### src/rtl/alu_pkg.sv
// Shared ALU op codes, RV32 opcode/funct constants and issue FSM state encoding.
// Pure declarations: no latency, no backpressure.
package alu_pkg;

  localparam logic [2:0] ALU_ADD  = 3'b000;
  localparam logic [2:0] ALU_SUB  = 3'b001;
  localparam logic [2:0] ALU_OR   = 3'b010;
  localparam logic [2:0] ALU_XOR  = 3'b011;
  localparam logic [2:0] ALU_AND  = 3'b100;
  localparam logic [2:0] ALU_SLTU = 3'b101;

  localparam logic [6:0] OPC_R    = 7'b0110011;
  localparam logic [6:0] OPC_I    = 7'b0010011;
  localparam logic [6:0] OPC_BR   = 7'b1100011;

  localparam logic [2:0] F3_ADD   = 3'b000;
  localparam logic [2:0] F3_SLTU  = 3'b011;
  localparam logic [2:0] F3_XOR   = 3'b100;
  localparam logic [2:0] F3_OR    = 3'b110;
  localparam logic [2:0] F3_AND   = 3'b111;
  localparam logic [2:0] F3_BEQ   = 3'b000;
  localparam logic [2:0] F3_BNE   = 3'b001;

  localparam logic [6:0] F7_BASE  = 7'b0000000;
  localparam logic [6:0] F7_ALT   = 7'b0100000;

  typedef enum logic [1:0] {
    ST_IDLE = 2'd0,
    ST_EXEC = 2'd1,
    ST_CAPT = 2'd2,
    ST_DONE = 2'd3
  } issue_state_t;

endpackage

### src/rtl/alu_decoder.sv
// Combinational RV32 decode of the ALU subset into ALU code, operand select and branch info.
// Latency 0; no backpressure (pure function of instr).
module alu_decoder
  import alu_pkg::*;
(
  input  logic [31:0] instr,
  output logic [2:0]  alu_code,
  output logic        use_imm,
  output logic [31:0] imm,
  output logic        is_branch,
  output logic        br_inv,
  output logic        illegal
);

  logic [6:0] opcode;
  logic [2:0] f3;
  logic [6:0] f7;
  logic [4:0] unused_fields;

  assign opcode        = instr[6:0];
  assign f3            = instr[14:12];
  assign f7            = instr[31:25];
  assign imm           = {{20{instr[31]}}, instr[31:20]};
  assign unused_fields = instr[19:15];

  always_comb begin
    alu_code  = ALU_ADD;
    use_imm   = 1'b0;
    is_branch = 1'b0;
    br_inv    = 1'b0;
    illegal   = 1'b0;
    case (opcode)
      OPC_R: begin
        if (f7 == F7_BASE) begin
          case (f3)
            F3_ADD:  alu_code = ALU_ADD;
            F3_OR:   alu_code = ALU_OR;
            F3_XOR:  alu_code = ALU_XOR;
            F3_AND:  alu_code = ALU_AND;
            F3_SLTU: alu_code = ALU_SLTU;
            default: illegal  = 1'b1;
          endcase
        end else if (f7 == F7_ALT && f3 == F3_ADD) begin
          alu_code = ALU_SUB;
        end else begin
          illegal = 1'b1;
        end
      end
      OPC_I: begin
        use_imm = 1'b1;
        case (f3)
          F3_ADD:  alu_code = ALU_ADD;
          F3_OR:   alu_code = ALU_OR;
          F3_XOR:  alu_code = ALU_XOR;
          F3_AND:  alu_code = ALU_AND;
          F3_SLTU: alu_code = ALU_SLTU;
          default: illegal  = 1'b1;
        endcase
      end
      OPC_BR: begin
        // Branches compare by subtracting; the ALU's equality flag decides.
        alu_code  = ALU_SUB;
        is_branch = 1'b1;
        case (f3)
          F3_BEQ:  br_inv  = 1'b0;
          F3_BNE:  br_inv  = 1'b1;
          default: illegal = 1'b1;
        endcase
      end
      default: illegal = 1'b1;
    endcase
  end

endmodule

### src/rtl/alu_issue_unit.sv
// Issues one RV32 ALU/branch instruction to an external ALU and returns its result; 3 cycles legal, 1 illegal.
// Backpressure: in_ready only in IDLE; result held in DONE until res_ready, so at most 1 instr per 4 cycles.
module alu_issue_unit
  import alu_pkg::*;
#(
  parameter int DATA_W = 32
) (
  input  logic              clk,
  input  logic              rst,
  input  logic              in_valid,
  output logic              in_ready,
  input  logic [31:0]       instr,
  input  logic [DATA_W-1:0] rs1_data,
  input  logic [DATA_W-1:0] rs2_data,
  output logic [DATA_W-1:0] data_1,
  output logic [DATA_W-1:0] data_2,
  output logic [2:0]        ALU_Control_signal,
  input  logic [DATA_W-1:0] AL_Unit_out,
  input  logic              Flag,
  output logic              res_valid,
  input  logic              res_ready,
  output logic [DATA_W-1:0] res_data,
  output logic [4:0]        res_rd,
  output logic              res_we,
  output logic              br_taken,
  output logic              illegal
);

  issue_state_t state_q, state_d;

  logic [2:0]  dec_code;
  logic        dec_use_imm;
  logic [31:0] dec_imm;
  logic        dec_is_branch;
  logic        dec_br_inv;
  logic        dec_illegal;

  logic [4:0]  pend_rd;
  logic        pend_we;
  logic        pend_br;
  logic        pend_inv;

  alu_decoder u_dec (
    .instr     (instr),
    .alu_code  (dec_code),
    .use_imm   (dec_use_imm),
    .imm       (dec_imm),
    .is_branch (dec_is_branch),
    .br_inv    (dec_br_inv),
    .illegal   (dec_illegal)
  );

  always_ff @(posedge clk or posedge rst) begin
    if (rst) state_q <= ST_IDLE;
    else     state_q <= state_d;
  end

  always_comb begin
    state_d   = state_q;
    in_ready  = 1'b0;
    res_valid = 1'b0;
    case (state_q)
      ST_IDLE: begin
        in_ready = 1'b1;
        if (in_valid) state_d = dec_illegal ? ST_DONE : ST_EXEC;
      end
      ST_EXEC: state_d = ST_CAPT;
      ST_CAPT: state_d = ST_DONE;
      ST_DONE: begin
        res_valid = 1'b1;
        if (res_ready) state_d = ST_IDLE;
      end
      default: state_d = ST_IDLE;
    endcase
  end

  always_ff @(posedge clk or posedge rst) begin
    if (rst) begin
      data_1             <= '0;
      data_2             <= '0;
      ALU_Control_signal <= ALU_ADD;
      res_data           <= '0;
      res_rd             <= '0;
      res_we             <= 1'b0;
      br_taken           <= 1'b0;
      illegal            <= 1'b0;
      pend_rd            <= '0;
      pend_we            <= 1'b0;
      pend_br            <= 1'b0;
      pend_inv           <= 1'b0;
    end else begin
      case (state_q)
        ST_IDLE: begin
          if (in_valid) begin
            if (dec_illegal) begin
              // ALU operands are left as they were; only the result side reports.
              res_data <= '0;
              res_rd   <= '0;
              res_we   <= 1'b0;
              br_taken <= 1'b0;
              illegal  <= 1'b1;
            end else begin
              data_1             <= rs1_data;
              data_2             <= dec_use_imm ? dec_imm : rs2_data;
              ALU_Control_signal <= dec_code;
              pend_rd            <= dec_is_branch ? 5'd0 : instr[11:7];
              pend_we            <= !dec_is_branch && (instr[11:7] != 5'd0);
              pend_br            <= dec_is_branch;
              pend_inv           <= dec_br_inv;
            end
          end
        end
        ST_CAPT: begin
          res_data <= AL_Unit_out;
          res_rd   <= pend_rd;
          res_we   <= pend_we;
          br_taken <= pend_br & (Flag ^ pend_inv);
          illegal  <= 1'b0;
        end
        default: ;
      endcase
    end
  end

endmodule

### config.mk
export PLATFORM = asap7
export DESIGN_NAME = alu_issue_unit
export DESIGN_NICKNAME = d
export VERILOG_FILES = /design/src/rtl/alu_pkg.sv /design/src/rtl/alu_decoder.sv /design/src/rtl/alu_issue_unit.sv
export SDC_FILE = /design/constraint.sdc
export NUM_CORES = 1
export LEC_CHECK = 0
export BUFFER_PORTS_ARGS = -buffer_cell BUFx4_ASAP7_75t_R
export CELL_PAD_IN_SITES_DETAIL_PLACEMENT = 1
export CELL_PAD_IN_SITES_GLOBAL_PLACEMENT = 2
export CORE_ASPECT_RATIO = 1.2
export CORE_UTILIZATION = 30
export CORNER = BC
export DETAILED_ROUTE_END_ITERATION = 16
export PLACE_DENSITY_LB_ADDON = 0.1
export SYNTH_ARGS = -nofsm -noshare
export SYNTH_HDL_FRONTEND = slang
export SYNTH_HIERARCHICAL = 1
export SYNTH_MINIMUM_KEEP_SIZE = 0
export SYNTH_SLANG_ARGS = --single-unit
### constraint.sdc
# times in ps, capacitances in fF
create_clock -name clk -period 220 [get_ports clk]
set_input_delay 33 -clock clk [delete_from_list [all_inputs] [get_ports clk]]
set_output_delay 33 -clock clk [all_outputs]
set_load 5 [all_outputs]
Word-level counts from Yosys, hierarchy flattened
Index checks and enable logic that the tools add are counted.
Storage, ports and cells
  register bits: 117
  input bits: 133
  output and inout port bits: 109
  logic and storage cells: 78
Operators by class
  eq/ne operators: 15
  mux-type cells: 34
  bitwise operators: 3
  reduce and logical (&&, ||, !) cells: 13
Operators with widths (count)
  $mux 32: 3
  $pmux 32 s2: 1
  $mux 1: 15
  $mux 5: 3
  $eq 7x6->1 const B: 2
  $pmux 3 s4: 1
  $pmux 5 s2: 1
  $eq 3x3->1 const B: 3
  $pmux 3 s3: 1
  $pmux 2 s4: 1
  $eq 7x5->1 const B: 1
  $eq 7x7->1 const B: 1
  $logic_not 7->1: 1
  $mux 2: 3
  $ne 2x2->1 const B: 3
  $pmux 1 s2: 3
  $reduce_and 3->1: 2
  $reduce_bool 5->1: 1
  $reduce_or 5->1: 1
  $eq 2x2->1 const B: 2
  $eq 3x1->1 const B: 1
  $eq 3x2->1 const B: 1
  $logic_not 3->1: 1
  $mux 3: 1
  11 further kinds: 12

Depth between registers and ports, before layout
Gate-level depths: netlist of run 1.
  depth in word-level cells: 8
  depth in mapped cells: 10
  depth with buffers taken out: 8

By module
The synthesis of run 1 kept the hierarchy.
By module, submodules not included
  alu_issue_unit: instances 1, cells an instance 588, area each 87.043 µm², sequential area each 44.352 µm²
  alu_decoder: instances 1, cells an instance 69, area each 5.540 µm², sequential area each 0.000 µm²

Worst setup path after synthesis of run 1
No wires, ideal clock.
  kind: input to register
  start: in instr[0]
  end: reg data_1[1]
  library setup time: 14.7 ps
  arrival time: 226.8 ps
  data required time: 205.3 ps
  setup slack: -21.5 ps
  stages: 10
  path buffers: 2
  cells stage by stage: INVx1 > OR4x1 > OR4x1 > OR2x2 > AO22x2 > INVx1 > AND4x1 > BUFx6f > BUFx12f > OA21x2
Between the ends
  cells in the longest elaborated chain, start to end: 4
  elaborated cells between the ends (all ways): 6
  classes of those cells: 3 x eq/ne; 1 x mux; 1 x bitwise; 1 x reduce/logical
RTL lines
  from (decl): line alu_issue_unit.sv:12  | input logic [31:0] instr,
  $eq 7x7->1, or another cell as far along: line alu_decoder.sv:32  | case (opcode)
  $pmux 1 s3 *: line alu_decoder.sv:32
  via dec_illegal: line alu_issue_unit.sv:36  | logic dec_illegal;
  $not 1->1 (no line) *
  $reduce_and 3->1 (no line) *
  to (signal assigned): line alu_issue_unit.sv:103  | data_1 <= rs1_data;
  to (decl): line alu_issue_unit.sv:15  | output logic [DATA_W-1:0] data_1,
The timed path passes the listed nets; every way through them passes the cells marked *.
A chain may end at the register's enable or synchronous reset.

Worst setup path in the final report of run 1
  start: reg state_q[0]
  end: out in_ready
Between the ends
  cells in the longest elaborated chain, start to end: 2
RTL lines
  from (decl): line alu_issue_unit.sv:29  | issue_state_t state_q, state_d;
  from (signal assigned): line alu_issue_unit.sv:55  | else state_q <= state_d;
  $logic_not 2->1: line alu_issue_unit.sv:62  | case (state_q)
  $mux 1: line alu_issue_unit.sv:62
  to (decl): line alu_issue_unit.sv:11  | output logic in_ready,
No other way between the ends.

==> impl_metrics.py, run 1 <==
metrics = {
    "status": {
        "status": "completed",
    },
    "logic_synthesis": {
        "synth_compound_area_frac": 0.265,
        "yosys.area.top_type": "DFFASRHQNx1",
        "synth_area_leaders": "DFFASRHQNx1 (48%), OA31x2 (7.6%), INVx1 (7.5%), BUFx2 (4.8%), OA21x2 (4.7%)",
        "synthAdderAreaFrac": 0,
        "synth_xor_area_frac": 0.00173,
        "synth_ff_type": "DFFASRHQNx1",
        "synth_cells": 657,
        "yosysSeqAreaShare": 0.479,
        "async_reset_ff_frac": 1.00,
        "yosysWarnings": 33,
        "yosysMostFrequentCell": "INVx1",
        "yosys_register_bits": 117,
        "synth.top_cell.area_share": 0.479,
        "synthSimpleGateAreaFrac": 0.104,
        "netlist_area_um2": 92.6,
        "syn_area_per_cell_um2": 0.141,
        "synth_comb_area_leader": "compound AO/OA/AOI/OAI gates",
        "yosysUniqueCellTypes": 30,
        "synth_common_cells": "INVx1 (159), DFFASRHQNx1 (117), BUFx2 (61), OA21x2 (43), OR4x1 (40)",
    },
    "drt": {
        "wl_per_cell_um": 2.09,
        "drtIter0Drc": 131,
        "routed_via_density": 6.16,
        "dr_total_vias": 7556,
        "totalWireLength_um": 2560,
        "dr.pass1.iters": 3,
        "remaining_drc_errors": 0,
        "antenna_left": 0,
    },
    "worst_setup_path": {
        "worstPathRequired_ps": 187,
        "start_kind": "register",
        "r2r-end": "data_1[18]",
        "arrival_ps": 180,
        "r2r_start": "state_q[1]",
        "ff2ff_path_depth": 4,
        "r2r_slack_ps": 28,
        "worst-path-max-fanout": 37,
        "cp-end-kind": "output port",
        "path_class": "register to output port",
    },
    "global_routing": {
        "grt_use_total": 0.0817,
        "grtUsagem4": 0.0357,
        "grt_pass1_vias": 7655,
        "grt-ovfl-total": 0,
        "grt_max_degree": 45,
        "grt.busiest_layer": "M2",
        "grtUsagem2": 0.170,
        "grt_pass1_wl_um": 4000,
        "use_m3": 0.165,
    },
    "place": {
        "port_buffers": 236,
        "dp_hpwl_um": 2000,
        "dp_slack_ps": -39.9,
        "dp_cells": 1111,
        "routabilityCongestion": 0.558,
    },
    "sta": {
        "setup_slack_ps": 6.79,
        "finClkSkew_ps": 3.30,
        "fin_crit_sh": 0.969,
        "relSlewSlack": 0.641,
        "drv_slew": 0,
        "setup_viol": 0,
        "fmax_mhz": 4690,
        "worst_pin_slew_ps": 115,
        "hold_viol": 0,
        "min_period_ps": 213,
    },
    "pwr": {
        "share_clk_of_total_power": 0.248,
        "pwr-share-comb": 0.455,
        "p_sw_frac": 0.377,
        "vdd_drop_max_mv": 11.7,
        "p_switching_mw": 1.34,
        "power.density_nw_per_um2": 26300,
        "p_int_mw": 2.22,
        "p_leak_nw": 77.3,
        "seq_power_share": 0.297,
    },
    "die": {
        "die_h_um": 21.2,
        "fp.dieW_um": 18.0,
        "start_util": 0.306,
        "coreArea_um2": 302,
        "die-area_um2": 383,
        "io_pins": 242,
        "std_cell_rows": 70,
    },
    "clock_tree": {
        "tritoncts_num_sinks": 117,
        "clockBufferDepth": 2,
        "h-tree-depth": 4,
        "clk_pin_slew_ps": 10,
        "insertion_delay_ps": 62,
        "cts-root-buf": "BUFx4",
        "cts_tree": "done",
        "cts_buffers": 17,
    },
    "final_layout": {
        "fin_nets": 1206,
        "finalNonFillerCells": 1226,
        "drive_gt1_frac": 0.448,
        "insertedDiodeCount": 0,
        "n_fill_cell": 1983,
        "area_growth_pct": 46.1,
    },
    "hold_path": {
        "min_path_type": "primary input to register",
        "min_to": "data_2[0]",
        "hp-start": "instr[20]",
        "hold_depth": 4,
    },
    "job": {
        "maxCapViolCount": 0,
    },
}
layer usage:
layer	routed length (um)	share of wire
M7	0	0
M6	0	0
M5	121	0.047
M4	224	0.087
M3	1260	0.49
M2	957	0.37
metrics by stage:
stage / setup TNS, ps / cell area, um2 / hold slack [ps] / total power, mW / utilization
after floorplan: -742 / 98.1 / 28.1 / 2.15 / -
after global placement: -3430 / 124 / 39.0 / 2.64 / 0.411
after detailed placement: -3690 / 124 / 38.9 / 2.65 / 0.411
after CTS: 0 / 135 / 0.00293 / 3.58 / 0.446
after global routing: -0.511 / 135 / 0.0244 / 3.68 / 0.448
final: 0 / 135 / 2.56 / 3.56 / 0.448
how the worst max path moves through the flow:
stage | from | end | slack, ps | cells past startpoint
after global routing | state_q[0] | in_ready | -0.5 | 3
after global placement | instr[31] | data_2[2] | -37 | 10
final | state_q[0] | in_ready | 7 | 3
after floorplan | instr[0] | data_1[1] | -17 | 10
after detailed placement | instr[0] | data_2[2] | -40 | 11
after CTS | state_q[0] | in_ready | 5 | 3
kinds of logic after synthesis:
group | count (synthesis)
AOI/OAI and AO/OA | 194
xor gates and xnor gates | 1
buffers and inverters | 243
DFF | 117
other | 1
and+or+nand+nor | 101
power by group through the flow:
| stage | sequential (mW) | clock (mW) | combinational (mW) |
|---|---|---|---|
| after floorplan | 1.06 | 0 | 1.09 |
| after global placement | 1.07 | 0 | 1.56 |
| final | 1.06 | 0.884 | 1.62 |
| after global routing | 1.07 | 0.928 | 1.69 |
| after detailed placement | 1.08 | 0 | 1.58 |
| after CTS | 1.06 | 0.899 | 1.62 |
cells in the final DEF, fill, tap and decap left out, drive strengths merged, types with 4 or more instances in the layout:
master / n
AO32: 33
NOR2: 36
OA31: 32
OA21: 43
AO21: 36
OR4: 40
DFFASRHQN: 117
BUF: 389
NAND2: 5
INV: 167
OR3: 4
TIEHI: 117
OAI22: 7
AOI21: 33
OR5: 6
OAI21: 6
timing repair:
| action | 4_1_cts | 5_1_grt |
|---|---|---|
| setup buffers | 1 | 1 |
| resized for setup | 0 | 1 |
| hold endpoints to repair | 101 | 3 |
| setup endpoints to repair | 2 | 1 |
| hold buffers | 78 | 3 |
final cells by class:
cell class                 instances  area (um2)  area share
sequential                       117        44.4       0.328
timing repair buffer             364        35.2       0.260
multi-input combinational        296        34.5       0.255
inverter                         160        7.10      0.0525
tie                              117        5.12      0.0378
clock buffer                      25        4.32      0.0319
tap                              140        4.08      0.0302
clock inverter                     7       0.554     0.00410
flip-flops by register name, summed over array words and instances (netlist names):
signal / cells
pend_br: 1
state_q: 2
res_data: 32
pend_rd: 5
res_we: 1
data_1: 32
data_2: 32
illegal: 1
pend_inv: 1
br_taken: 1
ALU_Control_signal: 3
pend_we: 1
res_rd: 5
worst max-delay path, cell delays in order, from the launching register on:
cell,delay [ps]
DFFASRHQNx1,47
BUFx10,26
AND2x2,20
BUFx4,22
No activity file was read; power rests on OpenSTA's default activity.
==> run 2: changes to the inputs <==
Settings changed: CORE_UTILIZATION 30 to 29, SYNTH_HIERARCHICAL 1 to unset, SYNTH_MINIMUM_KEEP_SIZE 0 to unset.
==> impl_metrics.py, run 2 <==
metrics = {
    "status": {
        "status": "completed",
    },
    "clock_tree": {
        "tritoncts_num_sinks": 117,
        "clockBufferDepth": 2,
        "insertion_delay_ps": 63,
        "cts-root-buf": "BUFx4",
        "cts_buffers": 17,
        "h-tree-depth": 4,
        "clk_pin_slew_ps": 11,
        "cts_tree": "done",
    },
    "logic_synthesis": {
        "synth_ff_type": "DFFASRHQNx1",
        "yosys.area.top_type": "DFFASRHQNx1",
        "yosysSeqAreaShare": 0.515,
        "synth_xor_area_frac": 0.00186,
        "syn_area_per_cell_um2": 0.148,
        "synthAdderAreaFrac": 0,
        "synth_common_cells": "INVx1 (129), DFFASRHQNx1 (117), OA21x2 (57), OR4x1 (48), BUFx2 (37)",
        "synthSimpleGateAreaFrac": 0.150,
        "synth_area_leaders": "DFFASRHQNx1 (52%), OA21x2 (6.8%), INVx1 (6.6%), OR4x1 (5.7%), AO32x1 (4.3%)",
        "synth.top_cell.area_share": 0.515,
        "yosysWarnings": 1,
        "synth_compound_area_frac": 0.213,
        "netlist_area_um2": 86.1,
        "synth_comb_area_leader": "compound AO/OA/AOI/OAI gates",
        "yosysUniqueCellTypes": 27,
        "yosys_register_bits": 117,
        "yosysMostFrequentCell": "INVx1",
        "synth_cells": 581,
        "async_reset_ff_frac": 1.00,
    },
    "die": {
        "die_h_um": 20.9,
        "start_util": 0.295,
        "coreArea_um2": 292,
        "io_pins": 242,
        "die-area_um2": 370,
        "fp.dieW_um": 17.7,
        "std_cell_rows": 69,
    },
    "sta": {
        "drv_slew": 0,
        "setup_slack_ps": 5.22,
        "hold_viol": 0,
        "worst_pin_slew_ps": 83.8,
        "fin_crit_sh": 0.976,
        "min_period_ps": 215,
        "finClkSkew_ps": 3.67,
        "rsz0062_at_grt": "true",
        "tns_ps": 0,
        "setup_viol": 0,
        "fmax_mhz": 4660,
        "relSlewSlack": 0.738,
    },
    "drt": {
        "routed_via_density": 6.22,
        "drtIter0Drc": 172,
        "wl_m2_um": 1020,
        "antenna_left": 0,
        "route.m3.wl_um": 1200,
        "wl_m4_um": 178,
        "wl_per_cell_um": 2.19,
        "remaining_drc_errors": 0,
        "totalWireLength_um": 2530,
        "dr.pass1.iters": 4,
        "dr_total_vias": 7176,
    },
    "global_routing": {
        "grt_pass1_wl_um": 3860,
        "grt_use_total": 0.0826,
        "grt-ovfl-total": 0,
        "grt_pass1_vias": 7181,
        "grt_max_degree": 48,
    },
    "hold_path": {
        "hp-start": "AL_Unit_out[7]",
        "min_path_type": "primary input to register",
    },
    "job": {
        "maxCapViolCount": 0,
    },
    "place": {
        "place_area_um2": 119,
        "port_buffers": 236,
        "routabilityCongestion": 0.541,
        "dp_slack_ps": -10.9,
        "dp_hpwl_um": 1890,
    },
    "final_layout": {
        "mostFrequentLayoutCells": "BUFx4 (236), INVx1 (126), DFFASRHQNx1 (117), TIEHIx1 (117), BUFx2 (66)",
        "fin_nets": 1136,
        "n_fill_cell": 1909,
        "drive_gt1_frac": 0.472,
        "area_growth_pct": 49.7,
        "insertedDiodeCount": 0,
        "final_common_cell": "BUFx4",
        "top_regs": "data_1 x32, data_2 x32, res_data x32",
        "postLayoutCoreUtil": 0.442,
        "stdcell_area_um2": 129,
    },
    "worst_setup_path": {
        "cp-end-kind": "register",
        "arrival_ps": 271,
        "worst-path-max-fanout": 34,
        "max_stage_delay_ps": 42,
        "r2r_slack_ps": 5,
        "crit_slowest_cell": "DFFASRHQNx1",
        "r2r_start": "state_q[0]",
        "path_class": "register to register",
        "worstPathRequired_ps": 276,
        "start_kind": "register",
        "crit_chain": "BUFx3 -> NAND2x2 -> OR3x1 -> AO21x2 -> BUFx10 -> OR5x1 -> OA21x2",
        "cp-startpoint": "state_q[0]",
    },
    "pwr": {
        "p_leak_nw": 71.3,
        "power.density_nw_per_um2": 28000,
        "total_power_mw": 3.61,
        "vdd_drop_max_mv": 8.71,
    },
}
[run 2: cell type report]
class | count | area [um2] | share of cell area
Sequential cell | 117 | 44.4 | 0.344
Timing Repair Buffer | 340 | 33.1 | 0.257
Multi-Input combinational cell | 281 | 31.4 | 0.244
Inverter | 129 | 5.70 | 0.0442
Tie cell | 117 | 5.12 | 0.0397
Clock buffer | 26 | 4.71 | 0.0366
Tap cell | 138 | 4.02 | 0.0312
Clock inverter | 6 | 0.467 | 0.00362
[run 2: critical path: cells and delay by family, from the launching register on]
family                 cells  cell delay [ps]
buffers and inverters      2               43
DFF                        1               42
AOI/OAI and AO/OA          2               43
and+or+nand+nor            3               65
[run 2: power by group]
part           leakage, nW  switching, mW  internal (mW)
clock                 4.70          0.338          0.597
combinational         53.5          0.853          0.735
sequential            13.1         0.0913          0.990
total                 71.3           1.28           2.32
[run 2: cell families after synthesis]
group / count (synthesis)
buffers and inverters: 182
DFF: 117
other: 1
AOI/OAI and AO/OA: 151
xor gates and xnor gates: 1
and+or+nand+nor: 129
[run 2: worst paths after layout]
| kind | end | cells after the start |
|---|---|---|
| max | data_2[21] | 7 |
| min | res_data[7] | 3 |
| max reg2reg | data_2[21] | 7 |
| min reg2reg | pend_br | 1 |
| max in group asynchronous | data_1[16] | 5 |
| min in group asynchronous | res_data[27] | 4 |
[run 2: repair_timing]
| item | in CTS | in global routing |
|---|---|---|
| gates resized for setup | 3 | 3 |
| hold buffers | 58 | 3 |
| setup endpoints to repair | 1 | 45 |
| endpoints found under the hold margin | 77 | 5 |
| setup buffers | 3 | 2 |
| pin swaps | 0 | 1 |
| cloned | 1 | 0 |
[run 2: through the flow]
step	hold slack, ps	std cells
global route	0.290	1154
CTS	0.0240	1150
detailed placement	38.3	1056
finish	4.20	1154
floorplan	36.2	697
global placement	37.6	1056
[run 2: routing by layer]
metal | global-route usage | part of all wire | vias up
M1 | - | - | 2708
M2 | 0.183 | 0.40 | 3935
M3 | 0.162 | 0.47 | 399
M4 | 0.0283 | 0.070 | 134
M5 | 0.0317 | 0.052 | 0
M6 | 0 | 0 | 0
M7 | 0 | 0 | -
==> run 3: changes to the inputs <==
Settings changed: CORE_UTILIZATION 29 to 35, SETUP_SLACK_MARGIN set to 20.0.
Clock period 220 ps to 270 ps, I/O delays scaled along.
==> impl_metrics.py, run 3 (synthesized netlist as in run 2, its figures left out) <==
metrics = {
    "drt": {
        "dr.pass1.iters": 4,
        "route.m3.wl_um": 1150,
        "wl_m4_um": 239,
        "remaining_drc_errors": 0,
        "dr_total_vias": 7032,
        "highest-signal-layer": "M5",
        "drtIter0Drc": 130,
        "routed_via_density": 6.45,
        "totalWireLength_um": 2370,
        "wl_per_cell_um": 2.17,
        "antenna_left": 0,
        "wl_m2_um": 858,
    },
    "worst_setup_path": {
        "start_kind": "register",
        "arrival_ps": 200,
        "worstPathRequired_ps": 230,
        "worst-path-max-fanout": 35,
        "r2r_start": "state_q[1]",
        "max_stage_delay_ps": 50,
        "ff2ff_path_depth": 6,
        "r2r_slack_ps": 30,
        "path_class": "register to output port",
        "crit_slowest_cell": "DFFASRHQNx1",
        "r2r-end": "data_2[25]",
        "crit_chain": "BUFx4f -> OR2x2 -> INVx1 -> BUFx4",
        "cp-end-kind": "output port",
    },
    "clock_tree": {
        "tritoncts_num_sinks": 117,
        "cts-root-buf": "BUFx4",
        "insertion_delay_ps": 61,
        "cts_buffers": 17,
        "cts_setup_buffers": 0,
        "clk_pin_slew_ps": 10,
        "h-tree-depth": 4,
        "clockBufferDepth": 2,
        "cts_tree": "done",
    },
    "die": {
        "io_pins": 242,
        "start_util": 0.355,
        "coreArea_um2": 242,
        "std_cell_rows": 63,
        "fp.dieW_um": 16.3,
        "die-area_um2": 313,
        "die_h_um": 19.2,
    },
    "global_routing": {
        "grt_max_degree": 46,
        "grt_use_total": 0.0917,
        "grt_pass1_vias": 7046,
        "grt_pass1_wl_um": 3650,
        "grt-ovfl-total": 0,
    },
    "place": {
        "dp_hpwl_um": 1730,
        "dp_slack_ps": 26.6,
        "port_buffers": 236,
        "routabilityCongestion": 0.557,
        "dp_cells": 1025,
    },
    "final_layout": {
        "top_regs": "data_1 x32, data_2 x32, res_data x32",
        "area_growth_pct": 44.1,
        "final_common_cell": "BUFx4",
        "insertedDiodeCount": 0,
        "multi_input_area_um2": 31.4,
        "drive_gt1_frac": 0.444,
        "n_fill_cell": 1662,
        "regArea_um2": 44.4,
        "finalNonFillerCells": 1091,
        "fin_nets": 1085,
        "postLayoutCoreUtil": 0.512,
        "mostFrequentLayoutCells": "BUFx4 (237), INVx1 (127), DFFASRHQNx1 (117), TIEHIx1 (117), OA21x2 (57)",
    },
    "sta": {
        "min_period_ps": 240,
        "setup_slack_ps": 29.6,
        "fin_crit_sh": 0.891,
        "drv_slew": 0,
        "fmax_mhz": 4160,
        "finClkSkew_ps": 2.40,
        "hold_viol": 0,
        "tns_ps": 0,
        "relSlewSlack": 0.685,
        "setup_viol": 0,
        "rsz0062_at_grt": "false",
        "worst_pin_slew_ps": 101,
    },
    "pwr": {
        "seq_power_share": 0.306,
        "total_power_mw": 2.88,
        "pwr-share-comb": 0.429,
        "p_leak_nw": 67.4,
        "p_sw_frac": 0.357,
        "p_switching_mw": 1.03,
        "p_int_mw": 1.85,
        "share_clk_of_total_power": 0.265,
        "power.density_nw_per_um2": 23200,
        "vdd_drop_max_mv": 6.14,
    },
    "hold_path": {
        "min_path_type": "primary input to asynchronous set/reset pin",
    },
    "job": {
        "maxCapViolCount": 0,
    },
    "status": {
        "status": "completed",
    },
}
==> run 3: cell type report <==
class,instances,area share
inverter,129,0.0457
timing repair buffer,289,0.231
multi-input combinational,281,0.253
tap,126,0.0296
clock inverter,6,0.00376
sequential,117,0.357
tie,117,0.0412
clock buffer,26,0.0380
==> run 3: worst max-delay path by stage <==
| stage | startpoint | end | slack [ps] | cells after the start |
|---|---|---|---|---|
| CTS | state_q[0] | res_valid | 22 | 4 |
| floorplan | instr[13] | pend_rd[0] | 62 | 8 |
| detailed placement | instr[29] | data_1[17] | 27 | 7 |
| global placement | instr[29] | data_1[13] | 28 | 7 |
| global route | state_q[0] | res_valid | 20 | 4 |
| finish | state_q[0] | res_valid | 30 | 4 |
==> run 3: per-layer routing <==
metal,vias up,GRT usage
M5,0,0.0327
M1,2606,-
M4,135,0.0373
M7,-,0
M6,0,0
M2,3848,0.193
M3,443,0.187
==> run 3: timing repair <==
item / in CTS / in global routing
resized for setup: 0 / 1
hold endpoints to repair: 45 / 2
hold buffers: 32 / 2
setup endpoints to repair: 0 / 1
==> run 3: worst max-delay path, delay by kind of cell (launching register included) <==
family | cells | cell delay (ps)
buffers and inverters | 3 | 61
flip-flops | 1 | 50
AND/OR/NAND/NOR | 1 | 25
==> run 3: power groups by stage <==
stage / sequential (mW) / combinational, mW / clock (mW)
after floorplan: 0.887 / 0.801 / 0
after global placement: 0.893 / 1.22 / 0
after detailed placement: 0.896 / 1.23 / 0
final: 0.884 / 1.24 / 0.764
after CTS: 0.884 / 1.25 / 0.777
after global routing: 0.892 / 1.29 / 0.799
==> run 3: per-stage QoR <==
stage | hold WS [ps] | cell area (um2)
after CTS | 0.417 | 124
after global placement | 37.5 | 116
after global routing | 2.83 | 124
after detailed placement | 37.7 | 116
after floorplan | 36.2 | 91.2
final | 5.28 | 124
